[config.mk]
export PLATFORM = asap7
export DESIGN_NAME = fetch_queue_flat
export DESIGN_NICKNAME = d
export VERILOG_FILES = /design/src/rtl/fetch_queue_pkg.sv /design/src/rtl/fetch_queue_if.sv /design/src/rtl/fetch_queue_fifo.sv /design/src/rtl/fetch_queue.sv /design/src/flat_wrapper.sv
export SDC_FILE = /design/constraint.sdc
export NUM_CORES = 1
export LEC_CHECK = 0
export ABC_CLOCK_PERIOD_IN_PS = 463
export BUFFER_PORTS_ARGS = -buffer_cell BUFx2_ASAP7_75t_R
export CAP_MARGIN = 5
export CORE_MARGIN = 3
export CORE_UTILIZATION = 50
export CORNER = TC
export CTS_CLUSTER_DIAMETER = 10
export DETAILED_ROUTE_END_ITERATION = 6
export PLACE_DENSITY = 0.7
export SLEW_MARGIN = 20
export SYNTH_ARGS = -nofsm -noshare
export SYNTH_HDL_FRONTEND = slang
export SYNTH_HIERARCHICAL = 1
export SYNTH_MINIMUM_KEEP_SIZE = 0
export SYNTH_SLANG_ARGS = --single-unit
[constraint.sdc]
# times in ps, capacitances in fF
create_clock -name i_clk -period 463 [get_ports i_clk]
set_clock_uncertainty 15 [all_clocks]
set_input_delay 46.3 -clock i_clk [delete_from_list [all_inputs] [get_ports i_clk]]
set_output_delay 46.3 -clock i_clk [all_outputs]
set_load 1 [all_outputs]
[src/rtl/fetch_queue_pkg.sv]
// Shared types and constants for the instruction fetch queue.
//   state_e   : fetch FSM state (RUN / FAULT / STOP)
//   entry_t   : one buffered fetch result {pc, inst}
//   ENTRY_W   : width of entry_t in bits
//   align_pc  : clears the two low address bits of a fetch target
package fetch_queue_pkg;

    localparam int unsigned ENTRY_W = 64;

    typedef enum logic [1:0] {
        ST_RUN   = 2'd0,
        ST_FAULT = 2'd1,
        ST_STOP  = 2'd2
    } state_e;

    typedef struct packed {
        logic [31:0] pc;
        logic [31:0] inst;
    } entry_t;

    function automatic logic [31:0] align_pc(input logic [31:0] pc);
        return {pc[31:2], 2'b00};
    endfunction

endpackage

[src/rtl/fetch_queue_if.sv]
// Bus bundle between the fetch queue, instruction memory and decode.
// Handshakes: a request issues when imem_req && imem_ready; a response is
// one cycle of imem_valid, in issue order; decode pops when
// inst_valid && inst_ready. Valid never waits on ready.
//   master : the fetch queue's view (drives imem_req/addr and inst_*)
//   slave  : the environment's view (memory + decode + redirect/halt)
interface fetch_queue_if;
    logic        imem_req;
    logic [31:0] imem_addr;
    logic        imem_ready;
    logic        imem_valid;
    logic [31:0] imem_rdata;
    logic        redirect;
    logic [31:0] redirect_pc;
    logic        halt;
    logic        inst_valid;
    logic [31:0] inst;
    logic [31:0] inst_pc;
    logic        inst_fault;
    logic        inst_ready;

    modport master (
        output imem_req, imem_addr, inst_valid, inst, inst_pc, inst_fault,
        input  imem_ready, imem_valid, imem_rdata, redirect, redirect_pc,
               halt, inst_ready
    );

    modport slave (
        input  imem_req, imem_addr, inst_valid, inst, inst_pc, inst_fault,
        output imem_ready, imem_valid, imem_rdata, redirect, redirect_pc,
               halt, inst_ready
    );
endinterface

[src/rtl/fetch_queue_fifo.sv]
// Synchronous circular buffer holding fetched {pc, inst} entries.
//   i_clk, i_rst   : clock, synchronous active-high reset
//   i_push/i_data  : write one entry at the tail
//   i_pop          : advance the head
//   i_flush        : empty the buffer; wins over push and pop
//   o_full/o_empty : occupancy flags
//   o_count        : number of valid entries (0..DEPTH)
//   o_head         : entry at the head (undefined when empty)
module fetch_queue_fifo
    import fetch_queue_pkg::*;
#(
    parameter int unsigned WIDTH = ENTRY_W,
    parameter int unsigned DEPTH = 4
) (
    input  logic                       i_clk,
    input  logic                       i_rst,
    input  logic                       i_push,
    input  logic [WIDTH-1:0]           i_data,
    input  logic                       i_pop,
    input  logic                       i_flush,
    output logic                       o_full,
    output logic                       o_empty,
    output logic [$clog2(DEPTH):0]     o_count,
    output logic [WIDTH-1:0]           o_head
);
    localparam int unsigned AW = $clog2(DEPTH);
    localparam int unsigned CW = AW + 1;
    localparam logic [AW-1:0] PTR_MASK = AW'(DEPTH - 1);

    logic [WIDTH-1:0] mem_q [DEPTH];
    logic [AW-1:0]    wr_ptr_q, wr_ptr_d;
    logic [AW-1:0]    rd_ptr_q, rd_ptr_d;
    logic [CW-1:0]    count_q, count_d;

    always_comb begin
        wr_ptr_d = wr_ptr_q;
        rd_ptr_d = rd_ptr_q;
        count_d  = count_q;
        if (i_flush) begin
            wr_ptr_d = '0;
            rd_ptr_d = '0;
            count_d  = '0;
        end else begin
            if (i_push) wr_ptr_d = (wr_ptr_q + AW'(1)) & PTR_MASK;
            if (i_pop)  rd_ptr_d = (rd_ptr_q + AW'(1)) & PTR_MASK;
            count_d = count_q + CW'(i_push) - CW'(i_pop);
        end
    end

    always_ff @(posedge i_clk) begin
        if (i_rst) begin
            wr_ptr_q <= '0;
            rd_ptr_q <= '0;
            count_q  <= '0;
        end else begin
            wr_ptr_q <= wr_ptr_d;
            rd_ptr_q <= rd_ptr_d;
            count_q  <= count_d;
        end
    end

    // Storage needs no reset: count gates every read.
    always_ff @(posedge i_clk) begin
        if (i_push && !i_flush) mem_q[wr_ptr_q] <= i_data;
    end

    assign o_full  = (count_q == CW'(DEPTH));
    assign o_empty = (count_q == '0);
    assign o_count = count_q;
    assign o_head  = mem_q[rd_ptr_q];
endmodule

[src/rtl/fetch_queue.sv]
// Instruction fetch queue: issues fetches to a variable-latency memory,
// buffers responses and hands {pc, inst} to decode in program order.
// Redirects flush the buffer and drop responses still in flight.
//   i_clk, i_rst : clock, synchronous active-high reset
//   bus          : fetch_queue_if.master (imem request/response, redirect,
//                  halt, decode handshake)
//   o_dbg_state  : current FSM state
module fetch_queue
    import fetch_queue_pkg::*;
#(
    parameter logic [31:0] RESET_ADDR = 32'h0000_0000,
    parameter int unsigned DEPTH      = 4
) (
    input  logic          i_clk,
    input  logic          i_rst,
    fetch_queue_if.master bus,
    output state_e        o_dbg_state
);
    localparam int unsigned CW      = $clog2(DEPTH) + 1;
    localparam logic [CW:0] DEPTH_C = (CW + 1)'(DEPTH);

    state_e        state_q, state_d;
    logic [31:0]   fetch_pc_q, fetch_pc_d;
    logic [31:0]   resp_pc_q, resp_pc_d;
    logic [31:0]   fault_pc_q, fault_pc_d;
    logic [CW-1:0] inflight_q, inflight_d;
    logic [CW-1:0] discard_q, discard_d;

    logic [CW-1:0] fifo_count;
    logic          fifo_full, fifo_empty;
    entry_t        head, push_entry;
    logic          credit_ok, req, issue, resp, keep, pop;

    // Buffered plus in-flight never exceeds DEPTH, so every kept response
    // is guaranteed a free slot.
    always_comb begin
        credit_ok  = ({1'b0, fifo_count} + {1'b0, inflight_q}) < DEPTH_C;
        req        = !i_rst && (state_q == ST_RUN) && !bus.redirect &&
                     !bus.halt && credit_ok;
        issue      = req && bus.imem_ready;
        resp       = bus.imem_valid;
        keep       = resp && !bus.redirect && (discard_q == '0);
        pop        = !bus.redirect && (state_q != ST_FAULT) && !fifo_empty &&
                     bus.inst_ready;
        push_entry = '{pc: resp_pc_q, inst: bus.imem_rdata};
    end

    fetch_queue_fifo #(
        .WIDTH (ENTRY_W),
        .DEPTH (DEPTH)
    ) u_fifo (
        .i_clk   (i_clk),
        .i_rst   (i_rst),
        .i_push  (keep),
        .i_data  (push_entry),
        .i_pop   (pop),
        .i_flush (bus.redirect),
        .o_full  (fifo_full),
        .o_empty (fifo_empty),
        .o_count (fifo_count),
        .o_head  (head)
    );

    // State register.
    always_ff @(posedge i_clk) begin
        if (i_rst) begin
            state_q    <= ST_RUN;
            fetch_pc_q <= RESET_ADDR;
            resp_pc_q  <= RESET_ADDR;
            fault_pc_q <= '0;
            inflight_q <= '0;
            discard_q  <= '0;
        end else begin
            state_q    <= state_d;
            fetch_pc_q <= fetch_pc_d;
            resp_pc_q  <= resp_pc_d;
            fault_pc_q <= fault_pc_d;
            inflight_q <= inflight_d;
            discard_q  <= discard_d;
        end
    end

    // Next-state logic; a redirect overrides everything else.
    always_comb begin
        state_d = state_q;
        if (bus.redirect) begin
            state_d = (bus.redirect_pc[1:0] != 2'b00) ? ST_FAULT : ST_RUN;
        end else begin
            unique case (state_q)
                ST_RUN:   if (bus.halt) state_d = ST_STOP;
                ST_FAULT: if (bus.inst_ready) state_d = ST_STOP;
                ST_STOP:  state_d = ST_STOP;
                default:  state_d = ST_RUN;
            endcase
        end
    end

    // PC and credit bookkeeping.
    always_comb begin
        inflight_d = inflight_q + CW'(issue) - CW'(resp);
        fetch_pc_d = fetch_pc_q;
        resp_pc_d  = resp_pc_q;
        fault_pc_d = fault_pc_q;
        discard_d  = discard_q;
        if (bus.redirect) begin
            // Every request still outstanding after this cycle is stale.
            // discard is a subset of inflight, so it is replaced, not added.
            discard_d  = inflight_q + CW'(issue) - CW'(resp);
            fetch_pc_d = align_pc(bus.redirect_pc);
            resp_pc_d  = align_pc(bus.redirect_pc);
            fault_pc_d = bus.redirect_pc;
        end else begin
            if (issue) fetch_pc_d = fetch_pc_q + 32'd4;
            if (keep)  resp_pc_d  = resp_pc_q + 32'd4;
            if (resp && (discard_q != '0)) discard_d = discard_q - CW'(1);
        end
    end

    // Outputs; data is forced to zero whenever no entry is presented.
    always_comb begin
        bus.imem_req  = req;
        bus.imem_addr = fetch_pc_q;
        o_dbg_state   = state_q;
        if (state_q == ST_FAULT) begin
            bus.inst_valid = 1'b1;
            bus.inst       = '0;
            bus.inst_pc    = fault_pc_q;
            bus.inst_fault = 1'b1;
        end else begin
            bus.inst_valid = !fifo_empty;
            bus.inst       = fifo_empty ? 32'h0 : head.inst;
            bus.inst_pc    = fifo_empty ? 32'h0 : head.pc;
            bus.inst_fault = 1'b0;
        end
    end

    no_overflow: assert property (@(posedge i_clk) disable iff (i_rst)
        !(keep && fifo_full && !pop));
endmodule

[src/flat_wrapper.sv]
// flat-port wrapper written by rule: the top's interface ports become plain ports
module fetch_queue_flat import fetch_queue_pkg::*;
#(
    parameter logic [31:0] RESET_ADDR = 32'h0000_0000,
    parameter int unsigned DEPTH      = 4
)
  (i_clk, i_rst, o_dbg_state, bus_imem_req, bus_imem_addr, bus_inst_valid, bus_inst, bus_inst_pc, bus_inst_fault, bus_imem_ready, bus_imem_valid, bus_imem_rdata, bus_redirect, bus_redirect_pc, bus_halt, bus_inst_ready);
  fetch_queue_if bus_i ();
  input  logic i_clk;
  input  logic i_rst;
  output state_e o_dbg_state;
  output wire logic [$bits(bus_i.imem_req)-1:0] bus_imem_req;
  output wire logic [$bits(bus_i.imem_addr)-1:0] bus_imem_addr;
  output wire logic [$bits(bus_i.inst_valid)-1:0] bus_inst_valid;
  output wire logic [$bits(bus_i.inst)-1:0] bus_inst;
  output wire logic [$bits(bus_i.inst_pc)-1:0] bus_inst_pc;
  output wire logic [$bits(bus_i.inst_fault)-1:0] bus_inst_fault;
  input wire logic [$bits(bus_i.imem_ready)-1:0] bus_imem_ready;
  input wire logic [$bits(bus_i.imem_valid)-1:0] bus_imem_valid;
  input wire logic [$bits(bus_i.imem_rdata)-1:0] bus_imem_rdata;
  input wire logic [$bits(bus_i.redirect)-1:0] bus_redirect;
  input wire logic [$bits(bus_i.redirect_pc)-1:0] bus_redirect_pc;
  input wire logic [$bits(bus_i.halt)-1:0] bus_halt;
  input wire logic [$bits(bus_i.inst_ready)-1:0] bus_inst_ready;
  assign bus_imem_req = bus_i.imem_req;
  assign bus_imem_addr = bus_i.imem_addr;
  assign bus_inst_valid = bus_i.inst_valid;
  assign bus_inst = bus_i.inst;
  assign bus_inst_pc = bus_i.inst_pc;
  assign bus_inst_fault = bus_i.inst_fault;
  assign bus_i.imem_ready = bus_imem_ready;
  assign bus_i.imem_valid = bus_imem_valid;
  assign bus_i.imem_rdata = bus_imem_rdata;
  assign bus_i.redirect = bus_redirect;
  assign bus_i.redirect_pc = bus_redirect_pc;
  assign bus_i.halt = bus_halt;
  assign bus_i.inst_ready = bus_inst_ready;
  fetch_queue #(.RESET_ADDR(RESET_ADDR), .DEPTH(DEPTH)) u_core (.i_clk(i_clk), .i_rst(i_rst), .bus(bus_i), .o_dbg_state(o_dbg_state));
endmodule
==> impl_metrics.json, run 1 <==
{
  "grt_max_degree": 195,
  "outcome": "finished clean",
  "synth_cells": 2353,
  "cts_made_buffers": 23,
  "ant_nets": 0,
  "critPathLaunchType": "register",
  "cts_tree": "built",
  "r2r_cells": 11,
  "hold_slack_ps": 2.52,
  "area_growth_pct": 7.56,
  "clkTransAtPathRegs_ps": 15,
  "crit_arrival_ps": 400,
  "slowest_delay_ps": 86,
  "rr_endpoint": "u_core/discard_q[2]$_SDFFE_PP0P_",
  "port_buffers": 169,
  "netlist_area_um2": 285,
  "finalWirelength_um": 7400,
  "slew_viol_final": 0,
  "cts.htree.levels": 1,
  "routed-wl-m4_um": 1070,
  "rr_startpoint": "u_core/u_fifo/o_count[1]$_SDFF_PP0_",
  "clk_latency_ps": 95,
  "finalCriticalPeriod_ps": 461,
  "root_buffer": "BUFx8",
  "rsz0062_at_grt": "yes",
  "cp.depth": 7,
  "die_w_um": 29.9,
  "power_leakage_nw": 296,
  "crit_path_top_delay_cell": "DFFHQNx3",
  "cpLargestDelayFamily": "compound AO/OA/AOI/OAI gates",
  "layout.nets": 2558,
  "antenna_cells": 0,
  "drtIter0Drc": 721,
  "crit_required_ps": 402,
  "clock_sinks": 365,
  "setup_tns_ps": 0,
  "r2r_slack_ps": 51,
  "synth_warnings": 34,
  "first_pass_iters": 4,
  "grt_usage_pct": 9.42,
  "start_util_pct": 51.0,
  "hp-class": "in2reg",
  "core_area_um2": 559,
  "cap_violations": 0,
  "avgViaCountPerCell": 8.38,
  "worst_slew_pin_slew_ps": 220,
  "relSlewSlack_pct": 31.2,
  "fmaxAchievable_mhz": 2170,
  "worstSetupPathType": "reg2out",
  "path_buf_inv": 3,
  "setup_viol": 0,
  "routedWlPerCell_um": 2.77,
  "place.gp.congestion": 0.577,
  "vias": 22400,
  "post-route-period-util_pct": 99.6,
  "crit_chain": "BUFx6f, BUFx12f, OA211x2, AO21x1, AND3x1, AO21x1, BUFx2",
  "power_density_mw_per_mm2": 7860,
  "path_max_fanout": 40,
  "wl_m2_um": 2750,
  "die_h_um": 29.9,
  "hold_violations": 0,
  "cp_common_cell": "AO21x1",
  "ir_drop_mv": 3.78,
  "pin_count": 172,
  "grt_pass1_vias": 19800,
  "end_kind": "output pin",
  "dieArea_um2": 893,
  "dp_hpwl_um": 4440,
  "wl_m3_um": 3420,
  "drive_gt1_share_pct": 34.3,
  "postSynthAreaPerCell_um2": 0.121,
  "row_count": 87,
  "drc_errors": 0,
  "cts_max_path_buffers": 3,
  "grt-ovfl-total": 0,
  "grt_pass1_wl_um": 11100,
  "crit_path_end": "bus_inst_pc[9]"
}
## layout by cell type (no fill, tap or decap), types with 7 or more instances in the layout
master	count
AND3x1	74
OR4x1	31
OR3x1	33
OR5x1	76
AND5x1	195
AO21x1	186
AO32x1	16
OA211x2	77
NAND2x1	106
BUFx3	28
AND2x2	20
OR2x2	15
AOI21x1	20
BUFx2	292
OA21x2	133
XNOR2x2	29
BUFx6f	12
OAI21x1	14
BUFx16f	20
AO21x2	185
DFFHQNx1	361
NOR2x1	117
TIELOx1	10
INVx1	375
AND4x1	7
## final cells by class
class                      instances  area (µm²)
fill                            2824         252
tap                              174        5.07
timing repair buffer             339        27.5
sequential                       365         107
inverter                         384        17.0
tie                               10       0.437
clock inverter                     8        1.57
multi-input combinational       1362         140
clock buffer                      32        8.68
## per-stage QoR
step                      std cells  cell area, µm²  util (%)  setup slack [ps]  power, mW
after floorplan                2362             286         -              43.5       1.58
after global placement         2507             286      51.2              56.2       1.65
after detailed placement       2507             286      51.2              52.8       1.65
after CTS                      2670             306      54.6              5.63       2.41
after global routing           2674             307      54.9             -6.87       2.47
final                          2674             307      54.9              2.08       2.41
## layer usage
metal	track usage [%]	up-vias	part of all wire (%)
M1	-	8476	-
M4	4.06	144	14
M2	22.3	12000	37
M6	0	0	0
M3	18.1	1764	46
M7	0	-	0
M5	1.36	0	2.2
## sequential cells by signal, summed over array words and instances (netlist names), named ones only
name,flops
u_core/u_fifo/o_count,3
u_core/u_fifo/wr_ptr_q,2
u_core/fault_pc_q,32
u_core/bus.imem_addr,30
u_core/o_dbg_state,2
u_core/discard_q,3
u_core/u_fifo/mem_q,256
u_core/resp_pc_q,30
u_core/u_fifo/rd_ptr_q,2
u_core/inflight_q,3
## power by group
group          switching [mW]  internal (mW)  total [mW]
sequential             0.0501           1.10        1.15
combinational           0.243          0.251       0.494
clock                   0.363          0.407       0.770
total                   0.656           1.76        2.41
## worst min-delay path: stages
cell    delay [ps]
BUFx2           17
BUFx6f          36
NOR2x1          25
## worst min-delay path by stage
| stage | slack [ps] | from | endpoint | cells after the start |
|---|---|---|---|---|
| after floorplan | 36 | u_core/fault_pc_q[27]$_SDFFE_PP0P_ | u_core/fault_pc_q[27]$_SDFFE_PP0P_ | 1 |
| after global placement | 37 | u_core/fault_pc_q[27]$_SDFFE_PP0P_ | u_core/fault_pc_q[27]$_SDFFE_PP0P_ | 1 |
| after detailed placement | 38 | u_core/fault_pc_q[27]$_SDFFE_PP0P_ | u_core/fault_pc_q[27]$_SDFFE_PP0P_ | 1 |
| after CTS | 0.0002 | bus_imem_rdata[25] | u_core/u_fifo/mem_q[1][25]$_DFFE_PP_ | 4 |
| after global routing | 0.8 | bus_redirect_pc[20] | u_core/fault_pc_q[20]$_SDFFE_PP0P_ | 4 |
| final | 3 | i_rst | u_core/fault_pc_q[29]$_SDFFE_PP0P_ | 3 |
## repair_timing
action	CTS	global route
resized for setup	1	11
setup endpoints to repair	9	43
pin swaps	0	7
endpoints found under the hold margin	220	1
setup buffers	3	2
gates cloned	0	0
hold buffers	120	1
(Power assumes the default switching activity.)
==> run 2: changes to the inputs <==
--- a/config.mk
+++ b/config.mk
@@ -14,6 +14,7 @@
 export CTS_CLUSTER_DIAMETER = 10
 export DETAILED_ROUTE_END_ITERATION = 6
 export PLACE_DENSITY = 0.7
+export RECOVER_POWER = 100
 export SLEW_MARGIN = 20
 export SYNTH_ARGS = -nofsm -noshare
 export SYNTH_HDL_FRONTEND = slang
==> run 2 against run 1 <==
Net effect:
- the run now ends with max-slew violations unresolved
- flip-flop and latch count stayed put
- global-route usage stayed put
- combinational power hardly changed
- hold slack better by 0.80 ps
- routed wire length is 0.20% higher
- highest routed layer unchanged
==> impl_metrics.json, run 2 (synthesized netlist as in run 1, its figures left out) <==
{
  "grt_pass1_wl_um": 11100,
  "drc_errors": 0,
  "dp_slack_ps": 52.8,
  "die_h_um": 29.9,
  "grt_max_degree": 195,
  "dpl_cell_area_um2": 286,
  "clock_sinks": 365,
  "ant_nets": 0,
  "antenna_cells": 0,
  "r2r_slack_ps": 20,
  "ir_drop_mv": 3.78,
  "final_cells": 2674,
  "layout.nets": 2558,
  "drive_gt1_share_pct": 34.2,
  "worstSetupPathType": "reg2out",
  "cap_violations": 0,
  "finalCriticalPeriod_ps": 463,
  "final_cell_area_um2": 306,
  "core_area_um2": 559,
  "pin_count": 172,
  "largest_reg_flops": 256,
  "cts_max_path_buffers": 3,
  "worst_slew_pin_slew_ps": 326,
  "dp_hpwl_um": 4440,
  "slew_viol_final": 82,
  "setup_viol": 0,
  "rr_endpoint": "u_core/u_fifo/mem_q[3][40]$_DFFE_PP_",
  "n_fill_cell": 2836,
  "rr_startpoint": "u_core/discard_q[0]$_SDFFE_PP0P_",
  "power_density_mw_per_mm2": 7880,
  "hold_path_depth": 3,
  "post-route-period-util_pct": 100,
  "die_w_um": 29.9,
  "top_register": "u_core/u_fifo/mem_q",
  "start_util_pct": 51.0,
  "setup_tns_ps": 0,
  "drtIter0Drc": 716,
  "rsz0062_at_grt": "yes",
  "area_growth_pct": 7.30,
  "critPathLaunchType": "register",
  "hold_violations": 0,
  "avgViaCountPerCell": 8.39,
  "cts_tree": "built",
  "clk_latency_ps": 94,
  "dieArea_um2": 893,
  "crit_required_ps": 402,
  "dp.cells": 2507,
  "final_common_cell": "INVx1",
  "grt-ovfl-total": 0,
  "grt_pass1_vias": 19800,
  "post-route-worst-setup-slack_ps": 0.0262,
  "violations": "max-slew violations",
  "port_buffers": 169,
  "root_buffer": "BUFx8",
  "largestRegisters": "u_core/u_fifo/mem_q x256, u_core/fault_pc_q x32",
  "crit_arrival_ps": 402,
  "min_from": "i_rst",
  "vias": 22400,
  "routedWlPerCell_um": 2.77,
  "finalWirelength_um": 7410,
  "wl_m3_um": 3420,
  "cts_made_buffers": 23,
  "clkTransAtPathRegs_ps": 15,
  "relSlewSlack_pct": -1.78,
  "mostFrequentLayoutCells": "377 x INVx1, 361 x DFFHQNx1, 304 x BUFx2, 195 x AND5x1, 186 x AO21x1",
  "outcome": "finished, violations left",
  "grt_usage_pct": 9.42,
  "power_leakage_nw": 294,
  "cts.htree.levels": 1,
  "r2r_cells": 7,
  "path_max_fanout": 40,
  "fmaxAchievable_mhz": 2160,
  "first_pass_iters": 5,
  "routed-wl-m4_um": 1080,
  "row_count": 87,
  "hp-class": "in2reg",
  "min_to": "u_core/fault_pc_q[29]$_SDFFE_PP0P_",
  "end_kind": "output pin",
  "place.gp.congestion": 0.577,
  "wl_m2_um": 2750
}
[run 2: changes by cell type in the layout (fill, tap and decap cells not counted)]
cell and delta:
BUFx2 +12, BUFx3 -9, INVx1 +2, INVx2 -2
BUFx10 -1, BUFx24 -1, BUFx6f -1
[run 2: metal layers]
layer | vias to the layer above | track usage (%) | share of wire [%]
M7 | - | 0 | 0
M6 | 0 | 0 | 0
M5 | 0 | 1.36 | 2.3
M4 | 150 | 4.06 | 14
M3 | 1768 | 18.1 | 46
M2 | 12000 | 22.3 | 37
M1 | 8476 | - | -
[run 2: worst max-delay path by stage]
stage / start / depth (start not counted) / slack [ps] / to
floorplan: u_core/u_fifo/o_count[1]$_SDFF_PP0_ / 11 / 43 / u_core/discard_q[2]$_SDFFE_PP0P_
global placement: u_core/u_fifo/o_count[1]$_SDFF_PP0_ / 11 / 56 / u_core/discard_q[2]$_SDFFE_PP0P_
detailed placement: u_core/u_fifo/o_count[1]$_SDFF_PP0_ / 11 / 53 / u_core/discard_q[2]$_SDFFE_PP0P_
CTS: register / 6 / 6 / bus_inst[20]
global route: register / 7 / -7 / bus_inst_pc[31]
finish: register / 7 / 0.03 / bus_inst_pc[9]
[run 2: area by class of cell]
| cell class | count | area, µm² | share of cell area, % |
|---|---|---|---|
| clock buffer | 32 | 8.68 | 2.83 |
| clock inverter | 8 | 1.57 | 0.514 |
| inverter | 384 | 17.0 | 5.55 |
| multi-input combinational | 1362 | 140 | 45.8 |
| sequential | 365 | 107 | 34.8 |
| tap | 174 | 5.07 | 1.66 |
| tie | 10 | 0.437 | 0.143 |
| timing repair buffer | 339 | 26.8 | 8.76 |
[run 2: per-stage QoR]
stage | power, mW | hold WS (ps) | util, %
global placement | 1.65 | 37.5 | 51.2
floorplan | 1.58 | 35.5 | -
global route | 2.47 | 0.795 | 54.7
detailed placement | 1.65 | 38.2 | 51.2
CTS | 2.41 | 0.000222 | 54.6
finish | 2.41 | 3.32 | 54.7
[run 2: worst max-delay path, stage by stage (launching register included)]
cell	delay, ps
DFFHQNx3	86
BUFx6f	31
BUFx12f	22
OA211x2	47
AO21x1	25
AND3x1	22
AO21x1	23
BUFx2	21
[run 2: where the power goes]
group          leakage [nW]  switching [mW]  internal (mW)
clock                  14.8           0.363          0.407
sequential             81.5          0.0500           1.10
combinational           198           0.243          0.249
total                   294           0.656           1.76
[run 2: timing repair]
item | 4_1_cts | 5_1_grt
setup buffers | 3 | 2
setup endpoints to repair | 9 | 43
hold buffers | 120 | 1
resized for setup | 1 | 11
hold endpoints to repair | 220 | 1
pin swaps | 0 | 7
==> run 3: changes to the inputs <==
--- a/config.mk
+++ b/config.mk
@@ -9,11 +9,11 @@
 export BUFFER_PORTS_ARGS = -buffer_cell BUFx2_ASAP7_75t_R
 export CAP_MARGIN = 5
 export CORE_MARGIN = 3
-export CORE_UTILIZATION = 50
+export CORE_UTILIZATION = 40
 export CORNER = TC
 export CTS_CLUSTER_DIAMETER = 10
 export DETAILED_ROUTE_END_ITERATION = 6
-export PLACE_DENSITY = 0.7
+export GPL_ROUTABILITY_DRIVEN = 1
 export RECOVER_POWER = 100
 export SLEW_MARGIN = 20
 export SYNTH_ARGS = -nofsm -noshare
==> run 3 against run 2 <==
Net effect:
- the run still ends with max-slew violations unresolved
- die area rose by 20%
- cell count rose by 2.4%
- sequential power barely moved
- largest power group unchanged
==> impl_metrics.json, run 3 (synthesized netlist as in run 1, its figures left out) <==
{
  "cap_violations": 0,
  "outcome": "finished, violations left",
  "start_util_pct": 40.4,
  "cts_made_buffers": 22,
  "critPathLaunchType": "register",
  "p_clk_share_pct": 31.3,
  "fmaxAchievable_mhz": 2160,
  "clock_sinks": 365,
  "avgViaCountPerCell": 8.11,
  "grt-ovfl-total": 0,
  "area_growth_pct": 7.82,
  "mostFrequentLayoutCells": "379 x INVx1, 361 x DFFHQNx1, 301 x BUFx2, 195 x AND5x1, 186 x AO21x1",
  "finalCriticalPeriod_ps": 462,
  "root_buffer": "BUFx8",
  "row_count": 98,
  "drtIter0Drc": 562,
  "place.gp.congestion": 0.555,
  "switching_share_pct": 26.4,
  "post-route-period-util_pct": 99.8,
  "crit_path_top_delay_cell": "DFFHQNx3",
  "grt_pass1_vias": 19800,
  "vias": 22200,
  "antenna_cells": 0,
  "grt_usage_pct": 8.08,
  "ir_drop_mv": 4.20,
  "grt_pass1_wl_um": 11400,
  "final_common_cell": "INVx1",
  "power_switching_mw": 0.633,
  "clk_latency_ps": 94,
  "worst_slew_pin_slew_ps": 374,
  "largestRegisters": "u_core/u_fifo/mem_q x256, u_core/fault_pc_q x32",
  "die_h_um": 32.7,
  "power_leakage_nw": 296,
  "cts.htree.levels": 1,
  "first_pass_iters": 4,
  "violations": "max-slew violations",
  "rsz0062_at_grt": "yes",
  "setup_tns_ps": 0,
  "r2r_cells": 6,
  "die_w_um": 32.7,
  "setup_viol": 0,
  "final_cell_area_um2": 308,
  "final_cells": 2739,
  "dieArea_mm2": 0.00107,
  "routed-wl-m4_um": 941,
  "path_max_fanout": 76,
  "p_seq_share_pct": 48.0,
  "layout.nets": 2552,
  "crit_required_ps": 402,
  "p_int_mw": 1.76,
  "top_register": "u_core/u_fifo/mem_q",
  "wl_m3_um": 3540,
  "clkTransAtPathRegs_ps": 17,
  "grt_max_degree": 161,
  "largest_reg_flops": 256,
  "pwr-share-comb_pct": 20.7,
  "slowest_delay_ps": 85,
  "core_area_um2": 706,
  "dpl_cell_area_um2": 288,
  "power_density_mw_per_mm2": 7790,
  "dp_hpwl_um": 4640,
  "drc_errors": 0,
  "dp.cells": 2577,
  "slew_viol_final": 140,
  "hold_path_depth": 5,
  "pin_count": 172,
  "crit_chain": "BUFx10, OA211x2, AO21x1, AND3x1, AO21x1, BUFx2",
  "worstSetupPathType": "reg2out",
  "rr_startpoint": "u_core/discard_q[0]$_SDFFE_PP0P_",
  "fin_util_pct": 43.6,
  "hold_slack_ps": 3.29,
  "hold_violations": 0,
  "ant_nets": 0,
  "end_kind": "output pin",
  "relSlewSlack_pct": -16.9,
  "wl_m2_um": 3150,
  "hp-class": "in2reg",
  "min_from": "bus_redirect_pc[17]",
  "crit_arrival_ps": 401,
  "cts_max_path_buffers": 3,
  "cts_tree": "built",
  "drive_gt1_share_pct": 33.9,
  "cp_common_cell": "AO21x1",
  "port_buffers": 169,
  "routedWlPerCell_um": 2.83,
  "finalWirelength_um": 7760
}
run 3: area by class of cell:
| cell class | instances | area [µm²] |
|---|---|---|
| Clock inverter | 1 | 0.0729 |
| Sequential cell | 365 | 107 |
| Multi-Input combinational cell | 1362 | 140 |
| Timing Repair Buffer | 334 | 27.2 |
| Tap cell | 246 | 7.17 |
| Tie cell | 10 | 0.437 |
| Clock buffer | 37 | 9.23 |
| Fill cell | 3501 | 398 |
| Inverter | 384 | 16.9 |
run 3: per-stage QoR:
stage | total power, mW | setup slack, ps
floorplan | 1.58 | 43.5
global route | 2.45 | -4.81
finish | 2.40 | 0.696
detailed placement | 1.66 | 52.0
global placement | 1.65 | 54.1
CTS | 2.40 | -0.145
run 3: worst max-delay path: cells and delay by family, from the launching register on:
kind	cells	cell delay (ps)
flops	1	85
simple gates	1	22
compound gates	3	104
buf+inv	2	70
run 3: layer usage:
metal	track usage, %	vias to the layer above	share of wire [%]
M3	15.3	1409	46
M7	0	-	0
M1	-	8463	-
M5	0.946	0	1.6
M2	19.7	12200	41
M6	0	0	0
M4	3.29	93	12
run 3: power groups by stage:
stage | clock (mW) | combinational (mW) | sequential (mW)
after floorplan | 0 | 0.409 | 1.17
after global placement | 0 | 0.470 | 1.18
after detailed placement | 0 | 0.474 | 1.18
after CTS | 0.756 | 0.493 | 1.15
after global routing | 0.783 | 0.520 | 1.15
final | 0.751 | 0.496 | 1.15
run 3: repair_timing:
action	4_1_cts	5_1_grt
gates resized for setup	3	11
endpoints found under the hold margin	224	2
setup buffers	0	4
pin swaps	0	6
hold buffers	114	2
setup endpoints to repair	44	46
cloned	0	3
run 3: path summary, 6_finish.rpt:
check                                          to  slack (ps)
max                                bus_inst_pc[1]         0.7
min            u_core/fault_pc_q[17]$_SDFFE_PP0P_           3
max reg2reg  u_core/u_fifo/mem_q[0][24]$_DFFE_PP_           5
min reg2reg    u_core/fault_pc_q[25]$_SDFFE_PP0P_          37
